<file path="src/rtl/bit_filling_if.sv">
// Request/result bundle for bit_filling: the master issues start/count/offset,
// the filler returns the generated word with busy/done/err status.
interface bit_filling_if #(
  parameter int WIDTH = 8,
  parameter int CW    = $clog2(WIDTH + 1),
  parameter int OW    = $clog2(WIDTH)
);
  // Handshake: start is a level request seen only while the filler is idle;
  // done stays high until start is observed low, so a held start never retriggers.
  logic             start;
  logic [CW-1:0]    count;
  logic [OW-1:0]    offset;
  logic [WIDTH-1:0] data;
  logic             busy;
  logic             done;
  logic             err;

  modport master (
    output start, count, offset,
    input  data, busy, done, err
  );

  modport slave (
    input  start, count, offset,
    output data, busy, done, err
  );
endinterface

</file>
<file path="src/rtl/bit_filling.sv">
// Builds a WIDTH-bit word holding K ones at contiguous positions starting at P,
// one bit per clock, wrapping modulo WIDTH. Counts above WIDTH clamp and flag err.
module bit_filling #(
  parameter int WIDTH = 8,
  parameter int CW    = $clog2(WIDTH + 1),
  parameter int OW    = $clog2(WIDTH)
) (
  input  logic         clk,
  input  logic         reset,
  bit_filling_if.slave bus,
  output logic [1:0]   state_dbg
);

  typedef enum logic [1:0] {
    S_IDLE = 2'd0,
    S_FILL = 2'd1,
    S_DONE = 2'd2
  } state_t;

  state_t           state;
  logic [OW-1:0]    pos;
  logic [CW-1:0]    rem;
  logic [WIDTH-1:0] data_q;
  logic             busy_q;
  logic             done_q;
  logic             err_q;

  logic             cnt_over;
  logic [CW-1:0]    cnt_clamped;
  logic             off_in_range;
  logic [OW-1:0]    pos_next;

  always_comb begin
    cnt_over     = (int'(bus.count) > WIDTH);
    cnt_clamped  = cnt_over ? CW'(WIDTH) : bus.count;
    off_in_range = (int'(bus.offset) < WIDTH);
    pos_next     = (pos == OW'(WIDTH - 1)) ? '0 : pos + OW'(1);
  end

  always_ff @(posedge clk or posedge reset) begin
    if (reset) begin
      state  <= S_IDLE;
      pos    <= '0;
      rem    <= '0;
      data_q <= '0;
      busy_q <= 1'b0;
      done_q <= 1'b0;
      err_q  <= 1'b0;
    end else begin
      case (state)
        S_IDLE: begin
          if (bus.start) begin
            data_q <= '0;
            pos    <= off_in_range ? bus.offset : '0;
            rem    <= cnt_clamped;
            err_q  <= cnt_over;
            if (cnt_clamped == '0) begin
              state  <= S_DONE;
              done_q <= 1'b1;
            end else begin
              state  <= S_FILL;
              busy_q <= 1'b1;
            end
          end
        end
        S_FILL: begin
          // Clamped K never exceeds WIDTH, so no position is visited twice.
          data_q[pos] <= 1'b1;
          pos         <= pos_next;
          rem         <= rem - CW'(1);
          if (rem == CW'(1)) begin
            state  <= S_DONE;
            busy_q <= 1'b0;
            done_q <= 1'b1;
          end
        end
        S_DONE: begin
          if (!bus.start) begin
            state  <= S_IDLE;
            done_q <= 1'b0;
          end
        end
        default: begin
          state  <= S_IDLE;
          busy_q <= 1'b0;
          done_q <= 1'b0;
        end
      endcase
    end
  end

  assign bus.data  = data_q;
  assign bus.busy  = busy_q;
  assign bus.done  = done_q;
  assign bus.err   = err_q;
  assign state_dbg = state;

endmodule

</file>
<file path="src/flat_wrapper.sv">
// flat-port wrapper written by rule: the top's interface ports become plain ports
module bit_filling_flat 
#(
  parameter int WIDTH = 8,
  parameter int CW    = $clog2(WIDTH + 1),
  parameter int OW    = $clog2(WIDTH)
)
  (clk, reset, state_dbg, bus_start, bus_count, bus_offset, bus_data, bus_busy, bus_done, bus_err);
  bit_filling_if #(.WIDTH(WIDTH), .CW(CW), .OW(OW)) bus_i ();
  input  logic clk;
  input  logic reset;
  output logic [1:0] state_dbg;
  input wire logic [$bits(bus_i.start)-1:0] bus_start;
  input wire logic [$bits(bus_i.count)-1:0] bus_count;
  input wire logic [$bits(bus_i.offset)-1:0] bus_offset;
  output wire logic [$bits(bus_i.data)-1:0] bus_data;
  output wire logic [$bits(bus_i.busy)-1:0] bus_busy;
  output wire logic [$bits(bus_i.done)-1:0] bus_done;
  output wire logic [$bits(bus_i.err)-1:0] bus_err;
  assign bus_i.start = bus_start;
  assign bus_i.count = bus_count;
  assign bus_i.offset = bus_offset;
  assign bus_data = bus_i.data;
  assign bus_busy = bus_i.busy;
  assign bus_done = bus_i.done;
  assign bus_err = bus_i.err;
  bit_filling #(.WIDTH(WIDTH), .CW(CW), .OW(OW)) u_core (.clk(clk), .reset(reset), .bus(bus_i), .state_dbg(state_dbg));
endmodule
</file>
<file path="config.mk">
export PLATFORM = ihp-sg13g2
export DESIGN_NAME = bit_filling_flat
export DESIGN_NICKNAME = d
export VERILOG_FILES = /design/src/rtl/bit_filling_if.sv /design/src/rtl/bit_filling.sv /design/src/flat_wrapper.sv
export SDC_FILE = /design/constraint.sdc
export NUM_CORES = 1
export LEC_CHECK = 0
export ABC_CLOCK_PERIOD_IN_PS = 800
export BUFFER_PORTS_ARGS = -buffer_cell sg13g2_buf_2
export CAP_MARGIN = 20
export CORE_MARGIN = 17
export CORE_UTILIZATION = 51
export CTS_BUF_LIST = sg13g2_buf_4 sg13g2_buf_8
export DETAILED_ROUTE_END_ITERATION = 8
export PLACE_DENSITY = 0.83
export SETUP_SLACK_MARGIN = 0.2
export SLEW_MARGIN = 25
export SYNTH_ARGS = -nofsm -noshare
export SYNTH_HDL_FRONTEND = slang
export SYNTH_SLANG_ARGS = --single-unit
</file>
<file path="constraint.sdc">
create_clock -name clk -period 0.8 [get_ports clk]
set_input_delay 0.04 -clock clk [delete_from_list [all_inputs] [get_ports clk]]
set_output_delay 0.04 -clock clk [all_outputs]
set_load 0.1 [all_outputs]
</file>
==> metrics list, run 1 <==
- Startpoint types: flop
- Starting DRC count in detailed routing: between 150 and 200
- Setup repair after global routing could not meet its margin everywhere.
* Post-synthesis sequential area ratio: ~49%
- The number of global-route vias before repair came to about 1100.
- Synthesis handed over a netlist of about 130 instances.
- In this run the remaining antenna-violating nets after routing total 0.
- In this run the vertical extent of the chip is 96.6 um.
* Setup slack of the most critical reg-to-reg path: between 10 and 15 ps
- Clock tree synthesis found a total of 20 sinks.
* Worst Path Class, Setup: reg -> reg
* Number of buffers added on ports: 22
- Final global-route overflow total: 0
- VDD sags by at most around 14 mV.
- GRT Resource Usage Total: ~6.6%
- Die boundary width: 96.6 um
- Using the TritonRoute via totals, the vias-per-cell ratio works out to 6.19.
* Count of pins on the block boundary: 23
- Initial core utilization: between 50% and 60%
* Area share of the largest cell type after synthesis: 49.0%
- Compared with the post-synthesis result, the final layout area differs by 39.4%.
- After clock tree synthesis, the clock-pin slew on the worst setup and hold paths is approximately 40 ps.
- After floorplanning, the core was divided into 16 placement rows.
* Synth cell types: 30
- Summing all non-filler instances in the final layout gives an area of 2790 sq um.
- Share of the cycle needed by the critical path after routing: 98.5%
* Global-route wire length before repair: ~6.7 mm
- The first detailed-routing pass took 4 iterations.
- Final critical delay including setup and external delays: ~790 ps
- The clock passes through at most 2 buffers.
* Final-report max-slew violation count: 0
- Number of max-fanout violations in the final report: 0
* Top area cells in the synthesized netlist: dfrbpq_1 (49%), o21ai_1 (5.9%), nand3_1 (4.5%)
* Clock buffers created by TritonCTS: 5
- Mapped Area: 2000 sq um
* Leakage: a little under 0.09 uW
* Worst hold margin: 91.6 ps
- Clock latency reported for the late side of the worst-skew pair: approximately 190 ps
* Final antenna diode count: 0
* Number of hold violations in the final report: 0
- In the routed design, unresolved DRC markers number 0.
- The die covers approximately 9300 sq um.
- The final layout contains routed wiring with a total length of ~4.4 mm.
- For this run, the number of Yosys warnings is 1.
* Number of H-tree levels: 2
* Highest Clock Rate: 1270 MHz
- Setup violations remaining at the end of the flow were counted as 0.
- The largest total area in the synthesized netlist belongs to dfrbpq_1.
- At the worst endpoint, the arrival time is 850 ps.
* Nets in the synthesized netlist: around 140
- Dividing the detail-routed wire length by the instance count gives between 20 and 25 um.
- Initial antenna violation count: 0
- Flip-flop and latch count after synthesis: 20
- Share of final-layout standard cells stronger than drive strength 1: around a third
- Along the worst path, the maximum fanout reaches 4.
- Post-Syn Area per Cell: approximately 16 sq um
- Between clock sinks in the finished design, the worst skew comes to roughly 5.3 ps.
- At the pin with the least slew margin, the transition time is around 240 ps.
* Root Buffer Master: buf_4
- Standard cell core area: between 3000 and 4000 sq um
* Crit path capture type: flop
* Tapcell count: 0
- In this run the tightest slew margin relative to its limit is between 90 and 100%.
- Summing all placed instances gives a cell area of between 2000 and 2500 sq um.
- TritonCTS clock tree: done
* Final net count: between 150 and 200
* Detailed placement HPWL: 2.93 mm
* Power density cells: between 2000 and 2500 nW/um^2
- Outcome: completed
- Maximum number of pins on one net before global-route repair: 9
* Max-capacitance violation count: 0
- Required time of the critical path: 870 ps
- Post-layout util: between 70% and 80%
- The path class of the tightest hold or removal check is in -> reg.
- Across all layers, the routed design uses roughly 1100 vias.
- Hold repair after CTS inserted 0 buffers.
- Weighted congestion reported at the end of routability-driven placement: 0.490
## final timing paths
path | start | endpoint | depth (start not counted)
worst max-delay path | u_core.state_dbg[0] | u_core.bus.data[2] | 4
worst min-delay path | bus_offset[1] | u_core.pos[1] | 3
worst max register to register | u_core.state_dbg[0] | u_core.bus.data[2] | 4
worst min register to register | u_core.bus.data[0] | u_core.bus.data[0] | 2
max in group asynchronous | reset | u_core.bus.data[1] | 3
min in group asynchronous | reset | u_core.pos[0] | 2
## registers in the layout, summed over array words and instances (netlist names)
register and flops:
u_core.rem 4, u_core.bus.busy 1, u_core.pos 3, u_core.bus.done 1, u_core.state_dbg 2, u_core.bus.err 1
u_core.bus.data 8
## critical path, cell delays in order, from the launching register on
cell	delay, ps
dfrbpq_2	210
nor2b_2	150
buf_2	110
nand3b_1	110
a21oi_2	80
## metrics by stage
step	TNS, ps	setup WS [ps]	total power, uW	cells
5_1_grt	-216	-59.2	6360	183
3_3_place_gp	0	31.7	4660	160
4_1_cts	0	43.6	5670	181
2_1_floorplan	-1470	-194	4200	125
3_5_place_dp	0	8.09	4730	160
6_report	0	11.7	6090	183
## report_power, final
part           total (uW)  internal [uW]  switching [uW]
combinational        3250           1370            1880
clock                 467            241             226
sequential           2370           2040             332
## metal layers
layer / track usage (%) / vias to the layer above / routed length [um]
Metal1: - / 571 / -
Metal2: 18.7 / 529 / 2550
Metal3: 8.75 / 32 / 1640
Metal4: 0.589 / 0 / 168
Metal5: 0 / - / 0
## what timing repair did
action / 4_1_cts / 5_1_grt
setup endpoints to repair: 33 / 30
setup buffers: 13 / 2
pin swaps: 5 / 4
resized for setup: 33 / 16
## area by class of cell
cell class / instances / area, sq um
flip-flops and latches: 20 / 992
repair buffers: 55 / 691
clock buffers: 5 / 72.6
inverters: 14 / 78.0
fillers: 154 / 960
multi-input cells: 86 / 934
clock inverters: 3 / 16.3
## cell families (layout without fill, tap and decap cells)
| family | after synthesis | after routing | synth area share, % |
|---|---|---|---|
| AOI/OAI and AO/OA | 28 | 28 | 14.1 |
| buffers and inverters | 19 | 77 | 6.99 |
| DFF | 20 | 20 | 49.0 |
| muxes | 1 | 1 | 0.908 |
| and+or+nand+nor | 57 | 57 | 29.0 |
## Yosys cell counts, drive strengths merged
master and count:
a22oi 1, a21o 1, o21ai 13, nand2b 6, nand3 10, nand3b 3
nor2b 8, inv 14, and3 1, nor3 1, or4 2, nor4 2
or3 4, nand2 4, nor2 6, a21oi 9, nand4 4, a221oi 4
mux2 1, buf 5, dfrbpq 20, and4 1, or2 5
## placed cells by master (no fill, tap or decap)
cell type  instances
buf_1             20
buf_2             18
inv_1             16
buf_8             15
o21ai_1           13
dfrbpq_1          13
nand3_1           10
buf_4              7
dfrbpq_2           7
a21oi_2            6
or2_1              5
nor2b_1            5
nor2_1             5
or3_1              4
nand2b_1           4
nand2_1            4
nand4_1            4
a221oi_1           4
nor2b_2            3
nand3b_1           3
a21oi_1            3
nor4_2             2
nand2b_2           2
or4_1              2
inv_2              1
nor2_2             1
a22oi_1            1
and3_1             1
a21o_1             1
and4_1             1
nor3_1             1
mux2_1             1
Note: power is estimated with default switching activity, not from simulation.
==> run 2: changes to the inputs <==
==> constraint.sdc (replaced) <==
create_clock -name clk -period 0.8 [get_ports clk]
set_input_delay 0.04 -clock clk [delete_from_list [all_inputs] [get_ports clk]]
set_output_delay 0.04 -clock clk [all_outputs]
set_load 0.05 [all_outputs]
==> run 2 against run 1 <==
Effect of this change: the flow now finishes with violations (setup timing); largest cell class unchanged; combinational power fell by 23%; global-route usage increased by 0.21 points; final cell count is 1.1% higher; critical path depth is 1 higher; clock power increased by 1%; die area did not move; critical endpoint is now u_core.bus.done; utilization decreased by 4.1 points; largest power group unchanged; routed wire length up 3.1%; sequential share of layout area rose by 2.0 points; flip-flop and latch count stayed put; register-to-register slack worse by 20 ps; count of clock-buffer cells in the layout did not move.
==> metrics list, run 2 (same netlist as run 1, synthesis figures left out) <==
- The post-cts hold buffer count came to 0 (unchanged).
- Avg Vias per Cell: 6.21 (was 6.19)
* Violations in the final reports: setup timing
* Number of rows in the core area: 16 (unchanged)
- Final net count: 194 (was 192)
- The initial antenna violation count is 0 (unchanged).
* Transition time of the tightest slew-check pin: 239 ps (about the same)
* Detailed-routed wire length on Metal3: 1.72 mm (was 1.64 mm)
* TritonCTS clock tree: done (unchanged)
- The number of buffers inserted by port buffering came to 22 (unchanged).
* Die outline height: 96.6 um (unchanged)
- The area of the core region came to 3740 sq um (unchanged).
- Critical Path Max Stage Delay: 210 ps (about the same)
- The number of buffers inserted during clock tree synthesis is 5 (unchanged).
- Buffers from clock root to sink, at most: 2 (unchanged)
- Unrepaired setup endpoints after global routing: yes (unchanged)
- The number of placed I/O pins was 23 (unchanged).
- Number of flip-flops in the largest register: 8 (unchanged)
* Layout Skew: 4.86 ps (was 5.30 ps)
- DR WL/cell: 24.3 um (was 23.8 um)
- Crit path capture type: flop (unchanged)
- The count of buffer and inverter cells on the critical path is 2 (was 1).
- Worst VDD drop: 18.5 mV (was 13.9 mV)
- Startpoint types: flop (unchanged)
- Root Buffer Master: buf_4 (unchanged)
- The overall die area is 9330 sq um (unchanged).
* GRT Resource Usage Total: 6.84% (was 6.64%)
* Share of final-layout standard cells stronger than drive strength 1: 28.1% (was 33.9%)
* Post-route setup slack: -9.26 ps (was 11.7 ps)
- Tapcell count: 0 (unchanged)
- The initial cell density of the core came to 53.3% (unchanged).
* Max-capacitance violation count: 0 (unchanged)
* Outcome: finished with violations (was completed)
* Tightest slew margin relative to the limit: 90.4% (was 90.5%)
- The critical path's slowest cell is dfrbpq_2 (unchanged).
- The pin count of the biggest net entering global routing is 9 (unchanged).
- Worst hold margin: 83.2 ps (was 91.6 ps)
- Commonest non-fill, non-tap cells in the layout: buf_2 (23), buf_1 (23), inv_1 (17) (was buf_1 (20), buf_2 (18), inv_1 (16))
- Highest-utilization routing layer at the global route stage: Metal2 (unchanged)
- The die width came to 96.6 um (unchanged).
- The number of global-route vias before repair came to 1112 (was 1120).
- Worst hold path type: in -> reg (unchanged)
* Power density cells: 2010 nW/um^2 (was 2190 nW/um^2)
* Final std cell area, no fill: 2630 sq um (was 2790 sq um)
- The number of diodes was 0 (unchanged).
- The max-fanout violation count is 0 (unchanged).
* Worst Path Class, Setup: reg -> reg (unchanged)
* First-pass detailed-route iteration total: 4 (unchanged)
* Cell total after placement: 158 (was 160)
* CTS clk-pin slew, worst paths: 50 ps (was 40 ps)
* Final global-route overflow total: 0 (unchanged)
- The critical path data arrival time is 870 ps (was 850 ps).
- The post-DP HPWL is 3.07 mm (was 2.93 mm).
* Highest Clock Rate: 1240 MHz (was 1270 MHz)
* Residual DRC: 0 (unchanged)
- The worst-path maximum fanout came to 5 (was 4).
* Final critical delay including setup and external delays: 809 ps (was 788 ps)
* Total Wirelength: 4.49 mm (was 4.36 mm)
- The cell class contributing the biggest share of worst-path delay is simple AND/OR/NAND/NOR gates (unchanged).
* Share of the cycle needed by the critical path after routing: 101% (was 98.5%)
* Metal2 Usage GRT: 19.3% (was 18.7%)
* Number of H-tree levels: 2 (unchanged)
* Non-filler instance count after layout: 185 (was 183)
- Number of sinks driven by the clock tree: 20 (unchanged)
- Summed negative setup slack over all endpoints: -9.26 ps (was 0 ps)
- Fillers: 176 (was 154)
* Leakage: 0.0881 uW (was 0.0870 uW)
* Weighted congestion reported at the end of routability-driven placement: 0.475 (was 0.490)
- The length of routed wiring on Metal2 came to 2.32 mm (was 2.55 mm).
* Layout Area Growth over Synthesis: 31.8% (was 39.4%)
* Global-route wire length before repair: 6.98 mm (was 6.70 mm)
- Starting DRC count in detailed routing: 126 (was 153)
* Metal4 layer usage reported by global route: 0.535% (was 0.589%)
- Setup slack after placement: -3.74 ps (was 8.09 ps)
* Global-route Metal3 utilization: 9.07% (was 8.75%)
- The number of slew-limit violations in the final report came to 0 (unchanged).
* Sequence of cells on the critical path: buf_1, nand2b_1, buf_4, or3_1, nand3_1 (was nor2b_2, buf_2, nand3b_1, a21oi_2)
* Post-Place Cell Area: 2270 sq um (was 2280 sq um)
- Total number of vias: 1148 (was 1132)
- Number of hold violations in the final report: 0 (unchanged)
* Count of final setup violators: 1 (was 0)
* Required time of the critical path: 870 ps (about the same)
- DRT antenna net count: 0 (unchanged)
* Routed length on Metal4: 449 um (was 168 um)
* Clock latency reported for the late side of the worst-skew pair: 190 ps (about the same)
-- run 2: changes by cell type in the layout (fill, tap and decap cells not counted), sizes merged --
cell / change
buf: +2
-- run 2: worst register-to-register path, stage delays in order, from the launching register on --
cell and delay, ps:
dfrbpq_2 210, buf_1 80, nand2b_1 100, buf_4 110, or3_1 140, nand3_1 60
-- run 2: cell type report --
type / count / area [sq um] / area share [%]
sequential: 20 / 991 / 37.6
multi-input combinational: 86 / 896 / 34.0
timing repair buffer: 57 / 581 / 22.1
inverter: 14 / 76.2 / 2.89
clock buffer: 5 / 72.6 / 2.76
clock inverter: 3 / 16.3 / 0.620
-- run 2: power by group --
part,switching [uW],total [uW],internal [uW]
Combinational,1390,2500,1110
Clock,233,474,241
Sequential,276,2310,2030
Total,1900,5290,3390
-- run 2: through the flow --
stage                     total power (uW)  util, %
after global routing                  5590     70.3
after floorplan                       3670        -
after detailed placement              4270     60.6
final                                 5290     70.3
after global placement                4170     60.6
after CTS                             5010     66.8
-- run 2: layer usage --
metal   part of all wire [%]  up-vias
Metal5                     0        -
Metal4                    10        0
Metal3                    38       79
Metal2                    52      499
Metal1                     -      570
-- run 2: worst paths after layout --
kind	startpoint	end	slack [ps]	cells after the start
worst max-delay path	u_core.state_dbg[0]	u_core.bus.done	-9	5
worst min-delay path	bus_offset[0]	u_core.pos[0]	80	3
worst max register to register	u_core.state_dbg[0]	u_core.bus.done	-9	5
worst min register to register	u_core.bus.data[3]	u_core.bus.data[3]	290	2
max in group asynchronous	reset	u_core.bus.busy	380	3
min in group asynchronous	reset	u_core.pos[0]	200	2
-- run 2: what timing repair did --
item / CTS / global route
pin swaps: 4 / 9
setup endpoints to repair: 22 / 25
setup buffers: 10 / 9
gates resized for setup: 15 / 11
==> run 3: changes to the inputs <==
Settings changed: BUFFER_PORTS_ARGS -buffer_cell sg13g2_buf_2 to -buffer_cell sg13g2_buf_4, RECOVER_POWER set to 50.
==> run 3 against run 2 <==
Effect of this change: the flow now finishes without violations; critical path depth up 1; register-to-register slack about the same; final cell count decreased by 2.2%; count of clock-buffer cells in the layout stayed put; via count shrank 1.6%; die area stayed put; critical path type unchanged; critical endpoint is now u_core.rem[1].
==> metrics list, run 3 (same netlist as run 1, synthesis figures left out) <==
* Clock buffers created by TritonCTS: 5 (unchanged)
- Transition time of the tightest slew-check pin: 250 ps (was 239 ps)
* Leakage: 0.0839 uW (was 0.0881 uW)
- The length of routed wiring on Metal2 came to 2.32 mm (about the same).
* Number of sinks driven by the clock tree: 20 (unchanged)
- The DRC marker count from the first detailed-route iteration is 74 (was 126).
- The initial antenna violation count came to 0 (unchanged).
- The length of the first detailed-routing pass in iterations is 4 (unchanged).
- The number of slew-limit violations in the final report is 0 (unchanged).
* Unrepaired setup endpoints after global routing: yes (unchanged)
- The number of placed I/O pins came to 23 (unchanged).
* Number of max-fanout violations in the final report: 0 (unchanged)
- Via count of the first global-routing pass: 1044 (was 1112)
* Die outline height: 96.6 um (unchanged)
* Worst VDD drop: 9.53 mV (was 18.5 mV)
* Worst hold path type: in -> reg (unchanged)
* Tightest slew margin relative to the limit: 90.0% (was 90.4%)
- The kind of start point of the critical path was a flop (unchanged).
- The number of diodes is 0 (unchanged).
* Die boundary width: 96.6 um (unchanged)
- Layout Area Growth over Synthesis: 41.1% (was 31.8%)
- The overall power after layout is 5580 uW (was 5290 uW).
* Buffers from clock root to sink, at most: 2 (unchanged)
- The post-route non-filler standard cell count was 181 (was 185).
- Max Fanout on Critical Path: 5 (unchanged)
* Number of buffers added on ports: 22 (unchanged)
- Worst Path Class, Setup: reg -> reg (unchanged)
* Share of final-layout standard cells stronger than drive strength 1: 33.1% (was 28.1%)
- Final net count: 190 (was 194)
- The Metal3 routed wirelength is 1.69 mm (was 1.72 mm).
- Number of flip-flops in the largest register: 8 (unchanged)
- The number of inserted filler cells in the final layout was 157 (was 176).
* DR WL/cell: 23.3 um (was 24.3 um)
* Routed length on Metal4: 206 um (was 449 um)
- CTS clk-pin slew, worst paths: 40 ps (was 50 ps)
* Top routing layer in use: Metal4 (unchanged)
- Clock latency reported for the late side of the worst-skew pair: 190 ps (about the same)
* Outcome: completed (was finished with violations)
- Required time of the critical path: 870 ps (about the same)
- Global-route wire length before repair: 6.39 mm (was 6.98 mm)
- DRT antenna net count: 0 (unchanged)
* Residual DRC: 0 (unchanged)
- The global-route usage over all layers was 6.26% (was 6.84%).
- Final global-route overflow total: 0 (unchanged)
- The area taken by flip-flops and latches is 991 sq um (unchanged).
- Cell total after placement: 158 (unchanged)
- Layout Skew: 4.47 ps (was 4.86 ps)
- Post-route setup slack: 3.91 ps (was -9.26 ps)
* Total area of multi-input combinational cells: 925 sq um (was 896 sq um)
* Standard cell core area: 3740 sq um (unchanged)
- Number of H-tree levels: 2 (unchanged)
- Commonest non-fill, non-tap cells in the layout: buf_4 (26), buf_1 (18), inv_1 (16) (was buf_2 (23), buf_1 (23), inv_1 (17))
- The number of hold-slack violations in the final timing report came to 0 (unchanged).
- Share of the cycle needed by the critical path after routing: 99.5% (was 101%)
* WP data arrival: 870 ps (about the same)
- The ratio of total power to cell area was 1980 nW/um^2 (was 2010 nW/um^2).
- Detailed placement HPWL: 2.93 mm (was 3.07 mm)
- The final setup TNS is 0 ps (was -9.26 ps).
- The peak clock frequency supported by timing came to 1260 MHz (was 1240 MHz).
* Crit path capture type: flop (unchanged)
* Total Wirelength: 4.21 mm (was 4.49 mm)
- Maximum number of pins on one net before global-route repair: 9 (unchanged)
- Tapcell count: 0 (unchanged)
- The post-cts hold buffer count is 0 (unchanged).
* Weighted congestion reported at the end of routability-driven placement: 0.476 (was 0.475)
- Setup slack after placement: -1.77 ps (was -3.74 ps)
- Leaving out fill and tap cells, the most frequent cell in the layout is buf_4.
- The final hold slack is 70.5 ps (was 83.2 ps).
- Initial core utilization: 53.3% (unchanged)
* Avg Vias per Cell: 6.24 (was 6.21)
- Number of rows in the core area: 16 (unchanged)
- The number of setup violations in the final report is 0 (was 1).
- The clock root buffer is buf_4 (unchanged).
- Max-capacitance violation count: 0 (unchanged)
- The TritonCTS clock tree is done (unchanged).
- The overall die area was 9330 sq um (unchanged).
* Total number of vias: 1130 (was 1148)
- Final critical delay including setup and external delays: 796 ps (was 809 ps)
==> run 3: timing repair <==
action                                  in CTS  in global routing
pin swaps                                    9                  9
setup buffers                               11                  4
endpoints found under the setup margin      22                 22
gates resized for setup                     15                 16
gates cloned                                 0                  0
==> run 3: worst max-delay path, stage by stage, from the launching register on <==
cell and delay, ps:
dfrbpq_2 200, buf_8 80, buf_8 70, buf_16 70
and3_1 80, a221oi_1 110, o21ai_1 70
==> run 3: area by class of cell <==
cell class,count,share of cell area [%]
clock buffer,5,2.58
sequential,20,35.2
inverter,14,2.77
timing repair buffer,53,26.1
multi-input combinational,86,32.8
clock inverter,3,0.580
==> run 3: layer usage <==
| metal | GRT usage [%] | vias to the layer above |
|---|---|---|
| Metal5 | 0 | - |
| Metal4 | 0 | 0 |
| Metal3 | 9.11 | 45 |
| Metal2 | 17.0 | 515 |
| Metal1 | - | 570 |
==> run 3: path summary, 6_finish.rpt <==
kind / slack (ps) / endpoint / cells after the start / startpoint
max in group asynchronous: 190 / u_core.bus.busy / 3 / reset
hold / removal: 70 / u_core.rem[2] / 3 / bus_count[2]
hold reg to reg: 300 / u_core.bus.data[6] / 2 / u_core.bus.data[6]
setup reg to reg: 4 / u_core.rem[1] / 6 / u_core.state_dbg[0]
min in group asynchronous: 280 / u_core.pos[0] / 2 / reset
setup / recovery: 4 / u_core.rem[1] / 6 / u_core.state_dbg[0]
==> run 3: metrics by stage <==
| step | utilization, % | instance area (sq um) |
|---|---|---|
| 2_1_floorplan | - | 2010 |
| 3_3_place_gp | 64.0 | 2400 |
| 3_5_place_dp | 64.0 | 2400 |
| 4_1_cts | 70.5 | 2640 |
| 5_1_grt | 75.2 | 2820 |
| 6_report | 75.2 | 2820 |
==> run 3: power by group <==
group	switching, uW	internal, uW
Combinational	1420	1400
Clock	226	241
Sequential	267	2030
